==> config.mk <==
export PLATFORM = ihp-sg13g2
export DESIGN_NAME = spi_buf_arb_flat
export DESIGN_NICKNAME = d
export VERILOG_FILES = /design/src/rtl/spi_buf_arb_if.sv /design/src/rtl/spi_buf_arb.sv /design/src/flat_wrapper.sv
export SDC_FILE = /design/constraint.sdc
export NUM_CORES = 1
export LEC_CHECK = 0
export CORE_UTILIZATION = 60
export CTS_BUF_LIST = sg13g2_buf_8
export DETAILED_ROUTE_END_ITERATION = 16
export DONT_BUFFER_PORTS = 1
export HOLD_SLACK_MARGIN = 0.05
export MAX_ROUTING_LAYER = Metal4
export PLACE_DENSITY = 0.87
export SYNTH_ARGS = -nofsm -noshare
export SYNTH_HDL_FRONTEND = slang
export SYNTH_SLANG_ARGS = --single-unit
==> constraint.sdc <==
create_clock -name clk -period 1.35 [get_ports clk]
set_input_delay 0.135 -clock clk [delete_from_list [all_inputs] [get_ports clk]]
set_output_delay 0.135 -clock clk [all_outputs]
set_load 0.05 [all_outputs]
==> src/rtl/spi_buf_arb_if.sv <==
// spi_buf_arb_if: signal bundle between the SPI transmit-buffer arbiter, its two
// burst requesters and the CPU-side port of the 32-byte buffer.
//
// Requester side (index 0 and 1):
//   req, wr, addr[4:0], len[5:0], wdata[7:0]     requester -> arbiter
//   gnt, beat, rvalid, done                      arbiter -> requester
//   rdata[7:0]                                   arbiter -> requesters (shared)
// Buffer side:
//   buf_addr[7:0], buf_wr, buf_di[7:0]           arbiter -> buffer
//   buf_do[7:0]                                  buffer -> arbiter
//   spi_busy                                     SPI engine -> arbiter
//
// Modports: slave is the arbiter's view, master is the view of everything
// around it (requesters, buffer and SPI engine).
interface spi_buf_arb_if;
  // Requester 0
  logic       req0;
  logic       wr0;
  logic [4:0] addr0;
  logic [5:0] len0;
  logic [7:0] wdata0;
  logic       gnt0;
  logic       beat0;
  logic       rvalid0;
  logic       done0;
  // Requester 1
  logic       req1;
  logic       wr1;
  logic [4:0] addr1;
  logic [5:0] len1;
  logic [7:0] wdata1;
  logic       gnt1;
  logic       beat1;
  logic       rvalid1;
  logic       done1;
  // Shared read data
  logic [7:0] rdata;
  // Buffer port and SPI status
  logic       spi_busy;
  logic [7:0] buf_addr;
  logic       buf_wr;
  logic [7:0] buf_di;
  logic [7:0] buf_do;

  modport slave (
    input  req0, wr0, addr0, len0, wdata0,
    input  req1, wr1, addr1, len1, wdata1,
    input  spi_busy, buf_do,
    output gnt0, beat0, rvalid0, done0,
    output gnt1, beat1, rvalid1, done1,
    output rdata, buf_addr, buf_wr, buf_di
  );

  modport master (
    output req0, wr0, addr0, len0, wdata0,
    output req1, wr1, addr1, len1, wdata1,
    output spi_busy, buf_do,
    input  gnt0, beat0, rvalid0, done0,
    input  gnt1, beat1, rvalid1, done1,
    input  rdata, buf_addr, buf_wr, buf_di
  );
endinterface

==> src/rtl/spi_buf_arb.sv <==
// spi_buf_arb: burst arbiter for the CPU-side port of the 32-byte SPI transmit
// buffer. Two requesters ask for read or write bursts; one burst is granted at a
// time and driven beat by beat onto the buffer port. Write bursts are not
// granted while the SPI side is transmitting; a write burst already granted
// runs to completion regardless of spi_busy.
//
// Ports:
//   clk     clock
//   reset   synchronous, active-high reset
//   bus     spi_buf_arb_if.slave: requester handshakes (req/wr/addr/len/wdata,
//           gnt/beat/rvalid/done), shared rdata, buffer port
//           (buf_addr/buf_wr/buf_di/buf_do) and spi_busy
//
// Per burst: request seen in IDLE (cycle 0), gnt pulse (cycle 1), beats on
// cycles 2..L+1, done pulse on cycle L+2, back in IDLE on cycle L+3. Burst
// length L = min(len, 32); L = 0 goes straight from GRANT to DONE.
//
// Configuration:
//   SPI_BUF_ARB_RR_EN defined   round-robin on ties (requester not served last
//                               wins; pointer updated at every grant)
//   undefined (default)         fixed priority, requester 0 wins ties
//
// All outputs are registered except buf_di, which follows the owner's wdata
// combinationally during write beats, and rdata, which passes the buffer's
// already-registered read port through while rvalid is high.
module spi_buf_arb (
  input  logic         clk,
  input  logic         reset,
  spi_buf_arb_if.slave bus
);

  localparam logic [1:0] StIdle  = 2'd0;
  localparam logic [1:0] StGrant = 2'd1;
  localparam logic [1:0] StBurst = 2'd2;
  localparam logic [1:0] StDone  = 2'd3;

  localparam logic [5:0] MaxLen = 6'd32;

  // FSM and latched burst descriptor
  logic [1:0] state_q, state_d;
  logic       owner_q, owner_d;   // requester index that owns the burst
  logic       wr_q, wr_d;
  logic [4:0] addr_q, addr_d;     // address of the next beat to issue
  logic [5:0] len_q, len_d;       // effective (clipped) length
  logic [5:0] cnt_q, cnt_d;       // beats issued so far, including the live one

  // Registered outputs
  logic [1:0] gnt_q, gnt_d;
  logic [1:0] beat_q, beat_d;
  logic [1:0] rvalid_q, rvalid_d;
  logic [1:0] done_q, done_d;
  logic [4:0] buf_addr_q, buf_addr_d;
  logic       buf_wr_q, buf_wr_d;

  // Arbitration
  logic       elig0, elig1;
  logic       win;
  logic [5:0] win_len;
  logic [5:0] win_len_eff;

  // A write request is only eligible while the SPI side is idle.
  assign elig0 = bus.req0 & (~bus.wr0 | ~bus.spi_busy);
  assign elig1 = bus.req1 & (~bus.wr1 | ~bus.spi_busy);

`ifdef SPI_BUF_ARB_RR_EN
  // Index of the requester served by the most recent grant.
  logic last_q, last_d;

  // On a tie, serve the one not served last; otherwise whoever is eligible.
  assign win = (elig0 & elig1) ? ~last_q : elig1;
`else
  // Requester 0 wins whenever it is eligible.
  assign win = ~elig0;
`endif

  assign win_len     = win ? bus.len1 : bus.len0;
  assign win_len_eff = (win_len > MaxLen) ? MaxLen : win_len;

  always_comb begin
    state_d    = state_q;
    owner_d    = owner_q;
    wr_d       = wr_q;
    addr_d     = addr_q;
    len_d      = len_q;
    cnt_d      = cnt_q;
    gnt_d      = 2'b00;
    beat_d     = 2'b00;
    rvalid_d   = 2'b00;
    done_d     = 2'b00;
    buf_wr_d   = 1'b0;
    buf_addr_d = buf_addr_q;
`ifdef SPI_BUF_ARB_RR_EN
    last_d     = last_q;
`endif

    // Buffer read data appears one cycle after each read beat.
    if (state_q == StBurst && !wr_q) begin
      rvalid_d[owner_q] = 1'b1;
    end

    case (state_q)
      StIdle: begin
        if (elig0 | elig1) begin
          state_d      = StGrant;
          owner_d      = win;
          wr_d         = win ? bus.wr1 : bus.wr0;
          addr_d       = win ? bus.addr1 : bus.addr0;
          len_d        = win_len_eff;
          gnt_d[win]   = 1'b1;
`ifdef SPI_BUF_ARB_RR_EN
          last_d       = win;
`endif
        end
      end

      StGrant: begin
        if (len_q == 6'd0) begin
          state_d          = StDone;
          done_d[owner_q]  = 1'b1;
        end else begin
          // Issue beat 0 on the next cycle.
          state_d          = StBurst;
          beat_d[owner_q]  = 1'b1;
          buf_wr_d         = wr_q;
          buf_addr_d       = addr_q;
          addr_d           = addr_q + 5'd1;
          cnt_d            = 6'd1;
        end
      end

      StBurst: begin
        if (cnt_q == len_q) begin
          // The live beat is the last one.
          state_d          = StDone;
          done_d[owner_q]  = 1'b1;
        end else begin
          beat_d[owner_q]  = 1'b1;
          buf_wr_d         = wr_q;
          buf_addr_d       = addr_q;
          addr_d           = addr_q + 5'd1;  // wraps 31 -> 0
          cnt_d            = cnt_q + 6'd1;
        end
      end

      StDone: begin
        state_d = StIdle;
      end

      default: begin
        state_d = StIdle;
      end
    endcase
  end

  always_ff @(posedge clk) begin
    if (reset) begin
      state_q    <= StIdle;
      owner_q    <= 1'b0;
      wr_q       <= 1'b0;
      addr_q     <= 5'd0;
      len_q      <= 6'd0;
      cnt_q      <= 6'd0;
      gnt_q      <= 2'b00;
      beat_q     <= 2'b00;
      rvalid_q   <= 2'b00;
      done_q     <= 2'b00;
      buf_addr_q <= 5'd0;
      buf_wr_q   <= 1'b0;
`ifdef SPI_BUF_ARB_RR_EN
      // Treat requester 1 as last served so requester 0 wins the first tie.
      last_q     <= 1'b1;
`endif
    end else begin
      state_q    <= state_d;
      owner_q    <= owner_d;
      wr_q       <= wr_d;
      addr_q     <= addr_d;
      len_q      <= len_d;
      cnt_q      <= cnt_d;
      gnt_q      <= gnt_d;
      beat_q     <= beat_d;
      rvalid_q   <= rvalid_d;
      done_q     <= done_d;
      buf_addr_q <= buf_addr_d;
      buf_wr_q   <= buf_wr_d;
`ifdef SPI_BUF_ARB_RR_EN
      last_q     <= last_d;
`endif
    end
  end

  assign bus.gnt0     = gnt_q[0];
  assign bus.gnt1     = gnt_q[1];
  assign bus.beat0    = beat_q[0];
  assign bus.beat1    = beat_q[1];
  assign bus.rvalid0  = rvalid_q[0];
  assign bus.rvalid1  = rvalid_q[1];
  assign bus.done0    = done_q[0];
  assign bus.done1    = done_q[1];
  assign bus.buf_addr = {3'b000, buf_addr_q};
  assign bus.buf_wr   = buf_wr_q;

  // The owner presents its data in the beat cycle itself; zero otherwise.
  assign bus.buf_di = buf_wr_q ? (owner_q ? bus.wdata1 : bus.wdata0) : 8'h00;

  // buf_do is the buffer's registered read port; forward it while rvalid is up.
  assign bus.rdata = (|rvalid_q) ? bus.buf_do : 8'h00;

endmodule

==> src/flat_wrapper.sv <==
// flat-port wrapper written by rule: the top's interface ports become plain ports
module spi_buf_arb_flat 
  (clk, reset, bus_req0, bus_wr0, bus_addr0, bus_len0, bus_wdata0, bus_req1, bus_wr1, bus_addr1, bus_len1, bus_wdata1, bus_spi_busy, bus_buf_do, bus_gnt0, bus_beat0, bus_rvalid0, bus_done0, bus_gnt1, bus_beat1, bus_rvalid1, bus_done1, bus_rdata, bus_buf_addr, bus_buf_wr, bus_buf_di);
  spi_buf_arb_if bus_i ();
  input  logic clk;
  input  logic reset;
  input wire logic [$bits(bus_i.req0)-1:0] bus_req0;
  input wire logic [$bits(bus_i.wr0)-1:0] bus_wr0;
  input wire logic [$bits(bus_i.addr0)-1:0] bus_addr0;
  input wire logic [$bits(bus_i.len0)-1:0] bus_len0;
  input wire logic [$bits(bus_i.wdata0)-1:0] bus_wdata0;
  input wire logic [$bits(bus_i.req1)-1:0] bus_req1;
  input wire logic [$bits(bus_i.wr1)-1:0] bus_wr1;
  input wire logic [$bits(bus_i.addr1)-1:0] bus_addr1;
  input wire logic [$bits(bus_i.len1)-1:0] bus_len1;
  input wire logic [$bits(bus_i.wdata1)-1:0] bus_wdata1;
  input wire logic [$bits(bus_i.spi_busy)-1:0] bus_spi_busy;
  input wire logic [$bits(bus_i.buf_do)-1:0] bus_buf_do;
  output wire logic [$bits(bus_i.gnt0)-1:0] bus_gnt0;
  output wire logic [$bits(bus_i.beat0)-1:0] bus_beat0;
  output wire logic [$bits(bus_i.rvalid0)-1:0] bus_rvalid0;
  output wire logic [$bits(bus_i.done0)-1:0] bus_done0;
  output wire logic [$bits(bus_i.gnt1)-1:0] bus_gnt1;
  output wire logic [$bits(bus_i.beat1)-1:0] bus_beat1;
  output wire logic [$bits(bus_i.rvalid1)-1:0] bus_rvalid1;
  output wire logic [$bits(bus_i.done1)-1:0] bus_done1;
  output wire logic [$bits(bus_i.rdata)-1:0] bus_rdata;
  output wire logic [$bits(bus_i.buf_addr)-1:0] bus_buf_addr;
  output wire logic [$bits(bus_i.buf_wr)-1:0] bus_buf_wr;
  output wire logic [$bits(bus_i.buf_di)-1:0] bus_buf_di;
  assign bus_i.req0 = bus_req0;
  assign bus_i.wr0 = bus_wr0;
  assign bus_i.addr0 = bus_addr0;
  assign bus_i.len0 = bus_len0;
  assign bus_i.wdata0 = bus_wdata0;
  assign bus_i.req1 = bus_req1;
  assign bus_i.wr1 = bus_wr1;
  assign bus_i.addr1 = bus_addr1;
  assign bus_i.len1 = bus_len1;
  assign bus_i.wdata1 = bus_wdata1;
  assign bus_i.spi_busy = bus_spi_busy;
  assign bus_i.buf_do = bus_buf_do;
  assign bus_gnt0 = bus_i.gnt0;
  assign bus_beat0 = bus_i.beat0;
  assign bus_rvalid0 = bus_i.rvalid0;
  assign bus_done0 = bus_i.done0;
  assign bus_gnt1 = bus_i.gnt1;
  assign bus_beat1 = bus_i.beat1;
  assign bus_rvalid1 = bus_i.rvalid1;
  assign bus_done1 = bus_i.done1;
  assign bus_rdata = bus_i.rdata;
  assign bus_buf_addr = bus_i.buf_addr;
  assign bus_buf_wr = bus_i.buf_wr;
  assign bus_buf_di = bus_i.buf_di;
  spi_buf_arb u_core (.clk(clk), .reset(reset), .bus(bus_i));
endmodule
==> results.py, run 1 <==
metrics = {
    "routing": {
        "wl_metal3_mm": 3.74,
        "drt_iter0_markers": 97,
        "first_pass_iters": 4,
        "wl_metal2_mm": 3.53,
        "ant_nets": 0,
        "wire_per_inst_um": 25.6,
        "num_vias": 1682,
        "metal4_length_um": 202,
        "drc_errors": 0,
        "vias_per_cell": 5.76,
        "wirelength_mm": 7.48,
    },
    "setup_path": {
        "rrSetupSlack_ns": 0.1,
        "startpoint_type": "flip-flop",
        "end_kind": "flip-flop",
        "required_ns": 1.40,
        "path_max_fanout": 8,
        "worstSetupPathType": "reg -> reg",
        "cp.arrival_ns": 1.30,
    },
    "grt": {
        "grt_pass1_vias": 1723,
        "grt_antenna_before_repair": 0,
        "grt_start_max_net_pins": 25,
        "grt_overflow": 0,
        "grt_pass1_wl_mm": 11.6,
        "grt_use_total_pct": 10.9,
    },
    "sta": {
        "tightest_slew_ns": 0.282,
        "setup_viol": 0,
        "final.setup.tns_ns": 0,
        "final-max-slew-violation-count": 0,
        "fin_crit_sh_pct": 92.8,
        "finalHoldViolCount": 0,
        "period_needed_ns": 1.25,
        "drv_fanout": 0,
        "slew_headroom_pct": 88.7,
        "setup_slack_ns": 0.0969,
        "worst_clock_skew_ns": 0.00344,
        "clock.fmax_mhz": 798,
        "rsz0062_at_grt": "false",
    },
    "finish": {
        "final_cells": 292,
        "antenna_cells": 0,
        "area.growth.synth_to_final_pct": 14.4,
        "n_fill_cell": 253,
        "layout-drive-gt1-share_pct": 8.56,
        "layout.nets": 342,
    },
    "pwr": {
        "power.density_mw_per_mm2": 730,
        "leakage_nw": 127,
        "ir_drop_mv": 7.80,
    },
    "placement": {
        "placed_cells": 273,
        "io_buffers": 0,
        "gp_congestion": 0.720,
        "dp_hpwl_mm": 5.82,
        "dpl_worst_slack_ns": 0.128,
    },
    "synthesis": {
        "ys_seq_elements": 35,
        "synth_seq_area_share_pct": 44.2,
        "synth_top_area_share_pct": 44.2,
        "syn_inst": 230,
        "synth_cell_types": 34,
        "yosys-top-cells-area": "dfrbpq_1 44%, mux2_1 11%, nor2b_1 4.4%, nor2_1 3.9%, and2_1 3.5%",
        "yosysTopAreaCell": "dfrbpq_1",
        "syn_area_mm2": 0.00388,
        "synth_area_per_cell_um2": 16.9,
        "yosysWarnings": 1,
    },
    "clock_tree": {
        "clock-sinks": 35,
        "cts-resized-gates": 0,
        "cts_setup_buffers": 0,
        "cts_tree": "done",
        "cts-buffers-inserted": 9,
        "clk_pin_slew_ns": 0.03,
        "clock_tree.buffer_depth": 2,
        "htreeDepth": 3,
        "root_buffer": "buf_8",
        "clk_latency_ns": 0.17,
    },
    "run": {
        "maxCapViolCount": 0,
    },
    "floorplan": {
        "num_rows": 20,
        "die_area_mm2": 0.0133,
        "core-area_mm2": 0.00602,
        "die_x_um": 115,
        "n_tap_cell": 0,
        "start_util_pct": 64.4,
        "fp.dieH_um": 115,
        "pin_count": 86,
    },
    "hold_path": {
        "hold_class": "in -> reg",
    },
    "status": {
        "outcome": "finished, final reports clean",
    },
}
-- layout by cell type, fill, tap and decap left out, types with 4 or more instances in the layout --
| cell | n |
|---|---|
| xor2_1 | 7 |
| nor2_1 | 21 |
| a221oi_1 | 8 |
| nor2_2 | 4 |
| a22oi_1 | 7 |
| buf_8 | 9 |
| nand2_1 | 7 |
| a21oi_1 | 9 |
| tiehi | 35 |
| and3_1 | 6 |
| buf_1 | 23 |
| nand4_1 | 4 |
| mux2_1 | 23 |
| inv_1 | 10 |
| nor2b_1 | 19 |
| and2_1 | 15 |
| nor3_1 | 12 |
| dfrbpq_1 | 35 |
| nand2b_1 | 5 |
-- where the power goes --
group	internal [mW]	total [mW]	switching (mW)
registers	1.60	1.75	0.151
clock network	0.499	0.786	0.286
logic	0.342	0.701	0.359
total	2.44	3.24	0.797
-- Yosys cell counts --
| cell type | count |
|---|---|
| buf_8 | 1 |
| nor4_1 | 2 |
| nor2b_1 | 19 |
| and2_1 | 15 |
| buf_4 | 4 |
| inv_1 | 5 |
| nand4_1 | 4 |
| a221oi_1 | 8 |
| a21oi_1 | 9 |
| or2_1 | 3 |
| xnor2_1 | 3 |
| nor3_2 | 2 |
| and3_1 | 6 |
| buf_2 | 2 |
| nand3_1 | 3 |
| nand2_2 | 1 |
| a22oi_1 | 7 |
| mux2_1 | 23 |
| nor2_2 | 4 |
| nor4_2 | 3 |
| nor2_1 | 21 |
| or4_1 | 1 |
| nand2_1 | 7 |
| nand3b_1 | 3 |
| nand2b_1 | 5 |
| dfrbpq_1 | 35 |
| nor3_1 | 12 |
| xor2_1 | 7 |
| o21ai_1 | 2 |
| nor2b_2 | 2 |
| tiehi | 1 |
| buf_1 | 8 |
| and4_2 | 1 |
| tielo | 1 |
-- area by class of cell --
class / count / area [um2] / share of cell area [%]
multi-input cells: 173 / 1960 / 44.3
flip-flops and latches: 35 / 1710 / 38.7
tie cells: 38 / 276 / 6.22
repair buffers: 27 / 216 / 4.87
clock buffers: 9 / 212 / 4.79
clock inverters: 5 / 27.2 / 0.613
inverters: 5 / 27.2 / 0.613
-- final timing paths --
check | depth (start not counted) | start | to
min | 2 | reset | u_core.rvalid_q[1]
max | 7 | u_core.cnt_q[0] | u_core.buf_addr_q[2]
min reg2reg | 1 | u_core.wr_q | u_core.rvalid_q[1]
max reg2reg | 7 | u_core.cnt_q[0] | u_core.buf_addr_q[2]
-- metrics by stage --
step | utilization [%] | hold WS [ns] | cell area (um2) | power, mW
after floorplan | - | 0.260 | 4140 | 2.34
after global routing | 73.6 | 0.109 | 4440 | 3.37
after CTS | 73.2 | 0.0999 | 4410 | 3.24
final | 73.6 | 0.106 | 4440 | 3.24
after global placement | 68.9 | 0.202 | 4150 | 2.43
after detailed placement | 68.9 | 0.201 | 4150 | 2.44
-- flip-flops by register name, indices dropped and copies added, names as in the netlist --
name               flops
u_core.cnt_q           6
u_core.state_q         2
u_core.buf_addr_q      5
u_core.addr_q          5
u_core.len_q           6
u_core.bus.buf_wr      1
u_core.done_q          2
u_core.beat_q          2
u_core.owner_q         1
u_core.wr_q            1
u_core.rvalid_q        2
u_core.gnt_q           2
-- per-layer routing --
layer	share of wire [%]	GRT usage, %
Metal5	0	-
Metal4	2.7	0
Metal3	50	13.2
Metal2	47	18.9
-- what timing repair did --
item / 4_1_cts / 5_1_grt
endpoints found under the setup margin: 0 / 0
hold endpoints to repair: 24 / 0
hold buffers: 1 / 0
-- worst max-delay path, cell delays in order, from the launching register on --
cell and delay, ns:
dfrbpq_1 0.24, xor2_1 0.15, nor4_2 0.07, a221oi_1 0.17, buf_4 0.18, buf_1 0.10
mux2_1 0.16, nor2b_1 0.07
-- cell families (layout without fill, tap and decap cells) --
group / Yosys count / after routing / synth area share, %
buffers and inverters: 20 / 46 / 4.77
AO/OA/AOI/OAI: 26 / 26 / 7.53
flip-flops: 35 / 35 / 44.2
XOR/XNOR: 10 / 10 / 3.74
other: 2 / 38 / 0.374
multiplexers: 23 / 23 / 10.8
AND/OR/NAND/NOR: 114 / 114 / 28.6
Note: power is estimated with default switching activity, not from simulation.
==> run 2, diff against run 1 <==
CORE_MARGIN = 22   (was default)
clock period = 1.5 ns   (was 1.35 ns; I/O delays follow)
==> results.py, run 2 (same netlist as run 1, synthesis figures left out) <==
metrics = {
    "setup_path": {
        "required_ns": 1.55,
        "cp.arrival_ns": 1.40,
        "path_common_cell": "buf_1",
        "cpPeakStageDelay_ns": 0.25,
        "path_max_fanout": 8,
        "crit_chain": "nor2b_2 -> nor2_2 -> a221oi_1 -> buf_1 -> buf_1 -> mux2_1 -> nor2b_1",
        "end_kind": "flip-flop",
        "r2r_cells": 7,
        "startpoint_type": "flip-flop",
        "slowest_stage": "dfrbpq_1",
        "worstSetupPathType": "reg -> reg",
    },
    "floorplan": {
        "die_x_um": 124,
        "n_tap_cell": 0,
        "pin_count": 86,
        "core-area_mm2": 0.00636,
        "die_area_mm2": 0.0155,
        "num_rows": 21,
        "fp.dieH_um": 124,
        "start_util_pct": 60.9,
    },
    "clock_tree": {
        "clock_tree.buffer_depth": 2,
        "cts_setup_buffers": 0,
        "clk_latency_ns": 0.17,
        "htreeDepth": 3,
        "clock-sinks": 35,
        "cts_tree": "done",
        "cts-resized-gates": 0,
        "root_buffer": "buf_8",
        "clk_pin_slew_ns": 0.03,
        "cts-buffers-inserted": 9,
    },
    "pwr": {
        "ir_drop_mv": 5.28,
        "power.density_mw_per_mm2": 652,
        "clockPowerShare_pct": 24.1,
        "power_mw": 2.90,
        "p_sw_share_pct": 24.5,
        "seqPwrFrac_pct": 54.4,
        "power_switching_mw": 0.711,
        "leakage_nw": 146,
        "p_int_mw": 2.19,
        "power_frac_comb_pct": 21.5,
    },
    "routing": {
        "ant_nets": 0,
        "wirelength_mm": 8.00,
        "first_pass_iters": 4,
        "wire_per_inst_um": 27.7,
        "drt_iter0_markers": 80,
        "vias_per_cell": 6.06,
        "drc_errors": 0,
        "num_vias": 1750,
    },
    "placement": {
        "io_buffers": 0,
        "dp_hpwl_mm": 6.22,
        "dpl_worst_slack_ns": 0.173,
        "gp_congestion": 0.783,
        "placed_cells": 270,
    },
    "sta": {
        "drv_fanout": 0,
        "tightest_slew_ns": 0.327,
        "fin_crit_sh_pct": 89.7,
        "slew_headroom_pct": 87.0,
        "setup_viol": 0,
        "period_needed_ns": 1.35,
        "worst_clock_skew_ns": 0.00215,
        "final.setup.tns_ns": 0,
        "clock.fmax_mhz": 743,
        "final-max-slew-violation-count": 0,
        "setup_slack_ns": 0.155,
        "rsz0062_at_grt": "false",
        "finalHoldViolCount": 0,
    },
    "grt": {
        "grt_pass1_wl_mm": 12.0,
        "grt_start_max_net_pins": 20,
        "grt_overflow": 0,
        "grt_use_total_pct": 9.99,
        "grt_antenna_before_repair": 0,
        "grt_pass1_vias": 1762,
    },
    "finish": {
        "layout.nets": 339,
        "layout-drive-gt1-share_pct": 7.96,
        "antenna_cells": 0,
        "n_fill_cell": 287,
        "area.growth.synth_to_final_pct": 14.6,
        "final_cells": 289,
        "final_cell_mix": "35 x dfrbpq_1, 35 x tiehi, 23 x mux2_1, 21 x nor2_1, 19 x nor2b_1",
        "top_regs": "u_core.cnt_q: 6 flops, u_core.len_q: 6 flops",
    },
    "status": {
        "outcome": "finished, final reports clean",
    },
    "run": {
        "maxCapViolCount": 0,
    },
    "hold_path": {
        "hold_class": "in -> reg",
        "min_path_cells": 1,
    },
}
## run 2: final timing paths
kind,from,end,slack (ns)
worst max-delay path,u_core.state_q[1],u_core.buf_addr_q[2],0.15
worst min-delay path,reset,u_core.gnt_q[0],0.05
worst max register to register,u_core.state_q[1],u_core.buf_addr_q[2],0.15
worst min register to register,u_core.wr_q,u_core.rvalid_q[1],0.29
## run 2: power groups by stage
stage	registers [mW]	clock network (mW)	logic, mW
after floorplan	1.56	0	0.547
after global placement	1.58	0	0.586
after detailed placement	1.59	0	0.596
after CTS	1.58	0.713	0.612
after global routing	1.59	0.752	0.673
final	1.58	0.700	0.622
## run 2: cell type report
cell class / count / area, um2 / share of cell area (%)
multi-input cells: 173 / 1960 / 44.2
clock inverters: 5 / 27.2 / 0.613
inverters: 5 / 27.2 / 0.613
clock buffers: 9 / 212 / 4.78
tie cells: 38 / 276 / 6.21
repair buffers: 24 / 221 / 4.98
flip-flops and latches: 35 / 1710 / 38.6
## run 2: critical path: cells and delay by family, from the launching register on
kind,cells,cell delay (ns)
buffers and inverters,2,0.35
and+or+nand+nor,3,0.33
DFF,1,0.25
muxes,1,0.17
AOI/OAI and AO/OA,1,0.12
## run 2: routing by layer
metal | wire length [um] | GRT usage [%]
Metal5 | 0 | -
Metal3 | 4090 | 12.5
Metal4 | 250 | 0
Metal2 | 3660 | 16.6
## run 2: per-stage QoR
stage          hold WS, ns  utilization [%]  instance area, um2
3_5_place_dp         0.223             64.8                4120
6_report            0.0470             69.8                4440
2_1_floorplan        0.260                -                4140
4_1_cts             0.0513             69.5                4430
3_3_place_gp         0.223             64.8                4120
5_1_grt             0.0565             69.8                4440
## run 2: what timing repair did
action / 4_1_cts / 5_1_grt
hold endpoints to repair: 3 / 1
endpoints found under the setup margin: 0 / 0
hold buffers: 4 / 1
==> run 3, diff against run 2 <==
MAX_ROUTING_LAYER = default   (was Metal4)
SLEW_MARGIN = 20   (was default)
==> results.py, run 3 (same netlist as run 1, synthesis figures left out) <==
metrics = {
    "floorplan": {
        "pin_count": 86,
        "die_area_mm2": 0.0155,
        "start_util_pct": 60.9,
        "fp.dieH_um": 124,
        "num_rows": 21,
        "die_x_um": 124,
        "core-area_mm2": 0.00636,
        "n_tap_cell": 0,
    },
    "clock_tree": {
        "cts_tree": "done",
        "htreeDepth": 3,
        "clk_pin_slew_ns": 0.03,
        "cts_setup_buffers": 0,
        "cts_hold_buf": 4,
        "root_buffer": "buf_8",
        "cts-buffers-inserted": 9,
        "clock_tree.buffer_depth": 2,
        "clk_latency_ns": 0.17,
        "clock-sinks": 35,
        "cts-resized-gates": 0,
    },
    "routing": {
        "ant_nets": 0,
        "drc_errors": 0,
        "top_layer_used": "Metal4",
        "wl_metal2_mm": 3.63,
        "metal4_length_um": 192,
        "first_pass_iters": 4,
        "vias_per_cell": 5.97,
        "wire_per_inst_um": 27.5,
        "wirelength_mm": 7.92,
        "drt_iter0_markers": 98,
        "num_vias": 1720,
        "wl_metal3_mm": 4.09,
    },
    "finish": {
        "final_cells": 288,
        "n_fill_cell": 288,
        "layout.nets": 338,
        "top_regs": "u_core.cnt_q: 6 flops, u_core.len_q: 6 flops",
        "antenna_cells": 0,
        "layout-drive-gt1-share_pct": 7.99,
        "area.growth.synth_to_final_pct": 14.1,
        "final_cell_mix": "35 x dfrbpq_1, 35 x tiehi, 23 x mux2_1, 21 x nor2_1, 19 x nor2b_1",
    },
    "pwr": {
        "power_switching_mw": 0.708,
        "power_frac_comb_pct": 21.4,
        "p_int_mw": 2.19,
        "power.density_mw_per_mm2": 654,
        "ir_drop_mv": 5.31,
        "p_sw_share_pct": 24.5,
        "seqPwrFrac_pct": 54.4,
        "clockPowerShare_pct": 24.2,
        "leakage_nw": 147,
    },
    "placement": {
        "placed_cells": 270,
        "io_buffers": 0,
        "gp_congestion": 0.622,
        "dp_hpwl_mm": 6.22,
    },
    "setup_path": {
        "required_ns": 1.55,
        "path_max_fanout": 8,
        "r2r_cells": 7,
        "r2r-start": "u_core.state_q[1]",
        "startpoint_type": "flip-flop",
        "end_kind": "flip-flop",
        "crit_path_end": "u_core.buf_addr_q[2]",
        "cp-startpoint": "u_core.state_q[1]",
        "cp.arrival_ns": 1.40,
        "worstSetupPathType": "reg -> reg",
        "rrSetupSlack_ns": 0.15,
        "reg2reg_to": "u_core.buf_addr_q[2]",
    },
    "sta": {
        "tightest_slew_ns": 0.327,
        "slew_headroom_pct": 87.0,
        "drv_fanout": 0,
        "final.setup.tns_ns": 0,
        "final-max-slew-violation-count": 0,
        "clock.fmax_mhz": 741,
        "period_needed_ns": 1.35,
        "finalHoldViolCount": 0,
        "fin_crit_sh_pct": 90.0,
        "setup_viol": 0,
        "worst_clock_skew_ns": 0.00242,
        "rsz0062_at_grt": "false",
    },
    "grt": {
        "grt_antenna_before_repair": 0,
        "grt_start_max_net_pins": 20,
        "grt_pass1_vias": 1753,
        "grt_pass1_wl_mm": 11.9,
        "grt_use_total_pct": 7.16,
        "grt_overflow": 0,
    },
    "status": {
        "outcome": "finished, final reports clean",
    },
    "run": {
        "maxCapViolCount": 0,
    },
    "hold_path": {
        "hold_class": "in -> reg",
    },
}
==> run 3: changes by cell type in the layout (fill, tap and decap cells not counted), sizes merged <==
cell,previous run,this run
dlygate4sd3,5,4
==> run 3: final cells by class <==
cell class / instances / area (um2) / share of cell area (%)
Tie cell: 38 / 276 / 6.23
Multi-Input combinational cell: 173 / 1960 / 44.4
Sequential cell: 35 / 1710 / 38.7
Timing Repair Buffer: 23 / 205 / 4.63
Inverter: 5 / 27.2 / 0.615
Clock buffer: 9 / 212 / 4.80
Clock inverter: 5 / 27.2 / 0.615
==> run 3: worst min-delay path by stage <==
stage / startpoint / endpoint / slack, ns / cells after the start
after floorplan: u_core.wr_q / u_core.rvalid_q[1] / 0.26 / 1
after global placement: reset / u_core.buf_addr_q[0] / 0.22 / 1
after detailed placement: reset / u_core.buf_addr_q[0] / 0.22 / 1
after CTS: reset / u_core.buf_addr_q[1] / 0.05 / 1
after global routing: reset / u_core.buf_addr_q[1] / 0.05 / 1
final: reset / u_core.buf_addr_q[1] / 0.04 / 1
==> run 3: power groups by stage <==
stage | Combinational (mW) | Clock [mW] | Sequential (mW)
floorplan | 0.547 | 0 | 1.56
global placement | 0.586 | 0 | 1.58
detailed placement | 0.596 | 0 | 1.59
CTS | 0.612 | 0.713 | 1.58
global route | 0.670 | 0.751 | 1.59
finish | 0.620 | 0.699 | 1.57
==> run 3: layer usage <==
metal   up-vias  track usage (%)
Metal5        -                0
Metal3       50             12.5
Metal4        0                0
Metal2      766             16.6
Metal1      904                -
==> run 3: per-stage QoR <==
step                util, %  total power, mW  hold slack, ns  instance area (um2)  setup slack [ns]
floorplan                 -             2.11           0.260                 4140             0.393
global placement       64.8             2.17           0.223                 4120             0.228
detailed placement     64.8             2.18           0.223                 4120             0.173
CTS                    69.5             2.90          0.0513                 4430             0.163
global route           69.5             3.01          0.0508                 4430            0.0543
finish                 69.5             2.89          0.0420                 4430             0.150
==> run 3: critical path: stages (launching register included) <==
cell      delay (ns)
dfrbpq_1        0.26
nor2b_2         0.17
nor2_2          0.09
a221oi_1        0.12
buf_1           0.21
buf_1           0.14
mux2_1          0.17
nor2b_1         0.07
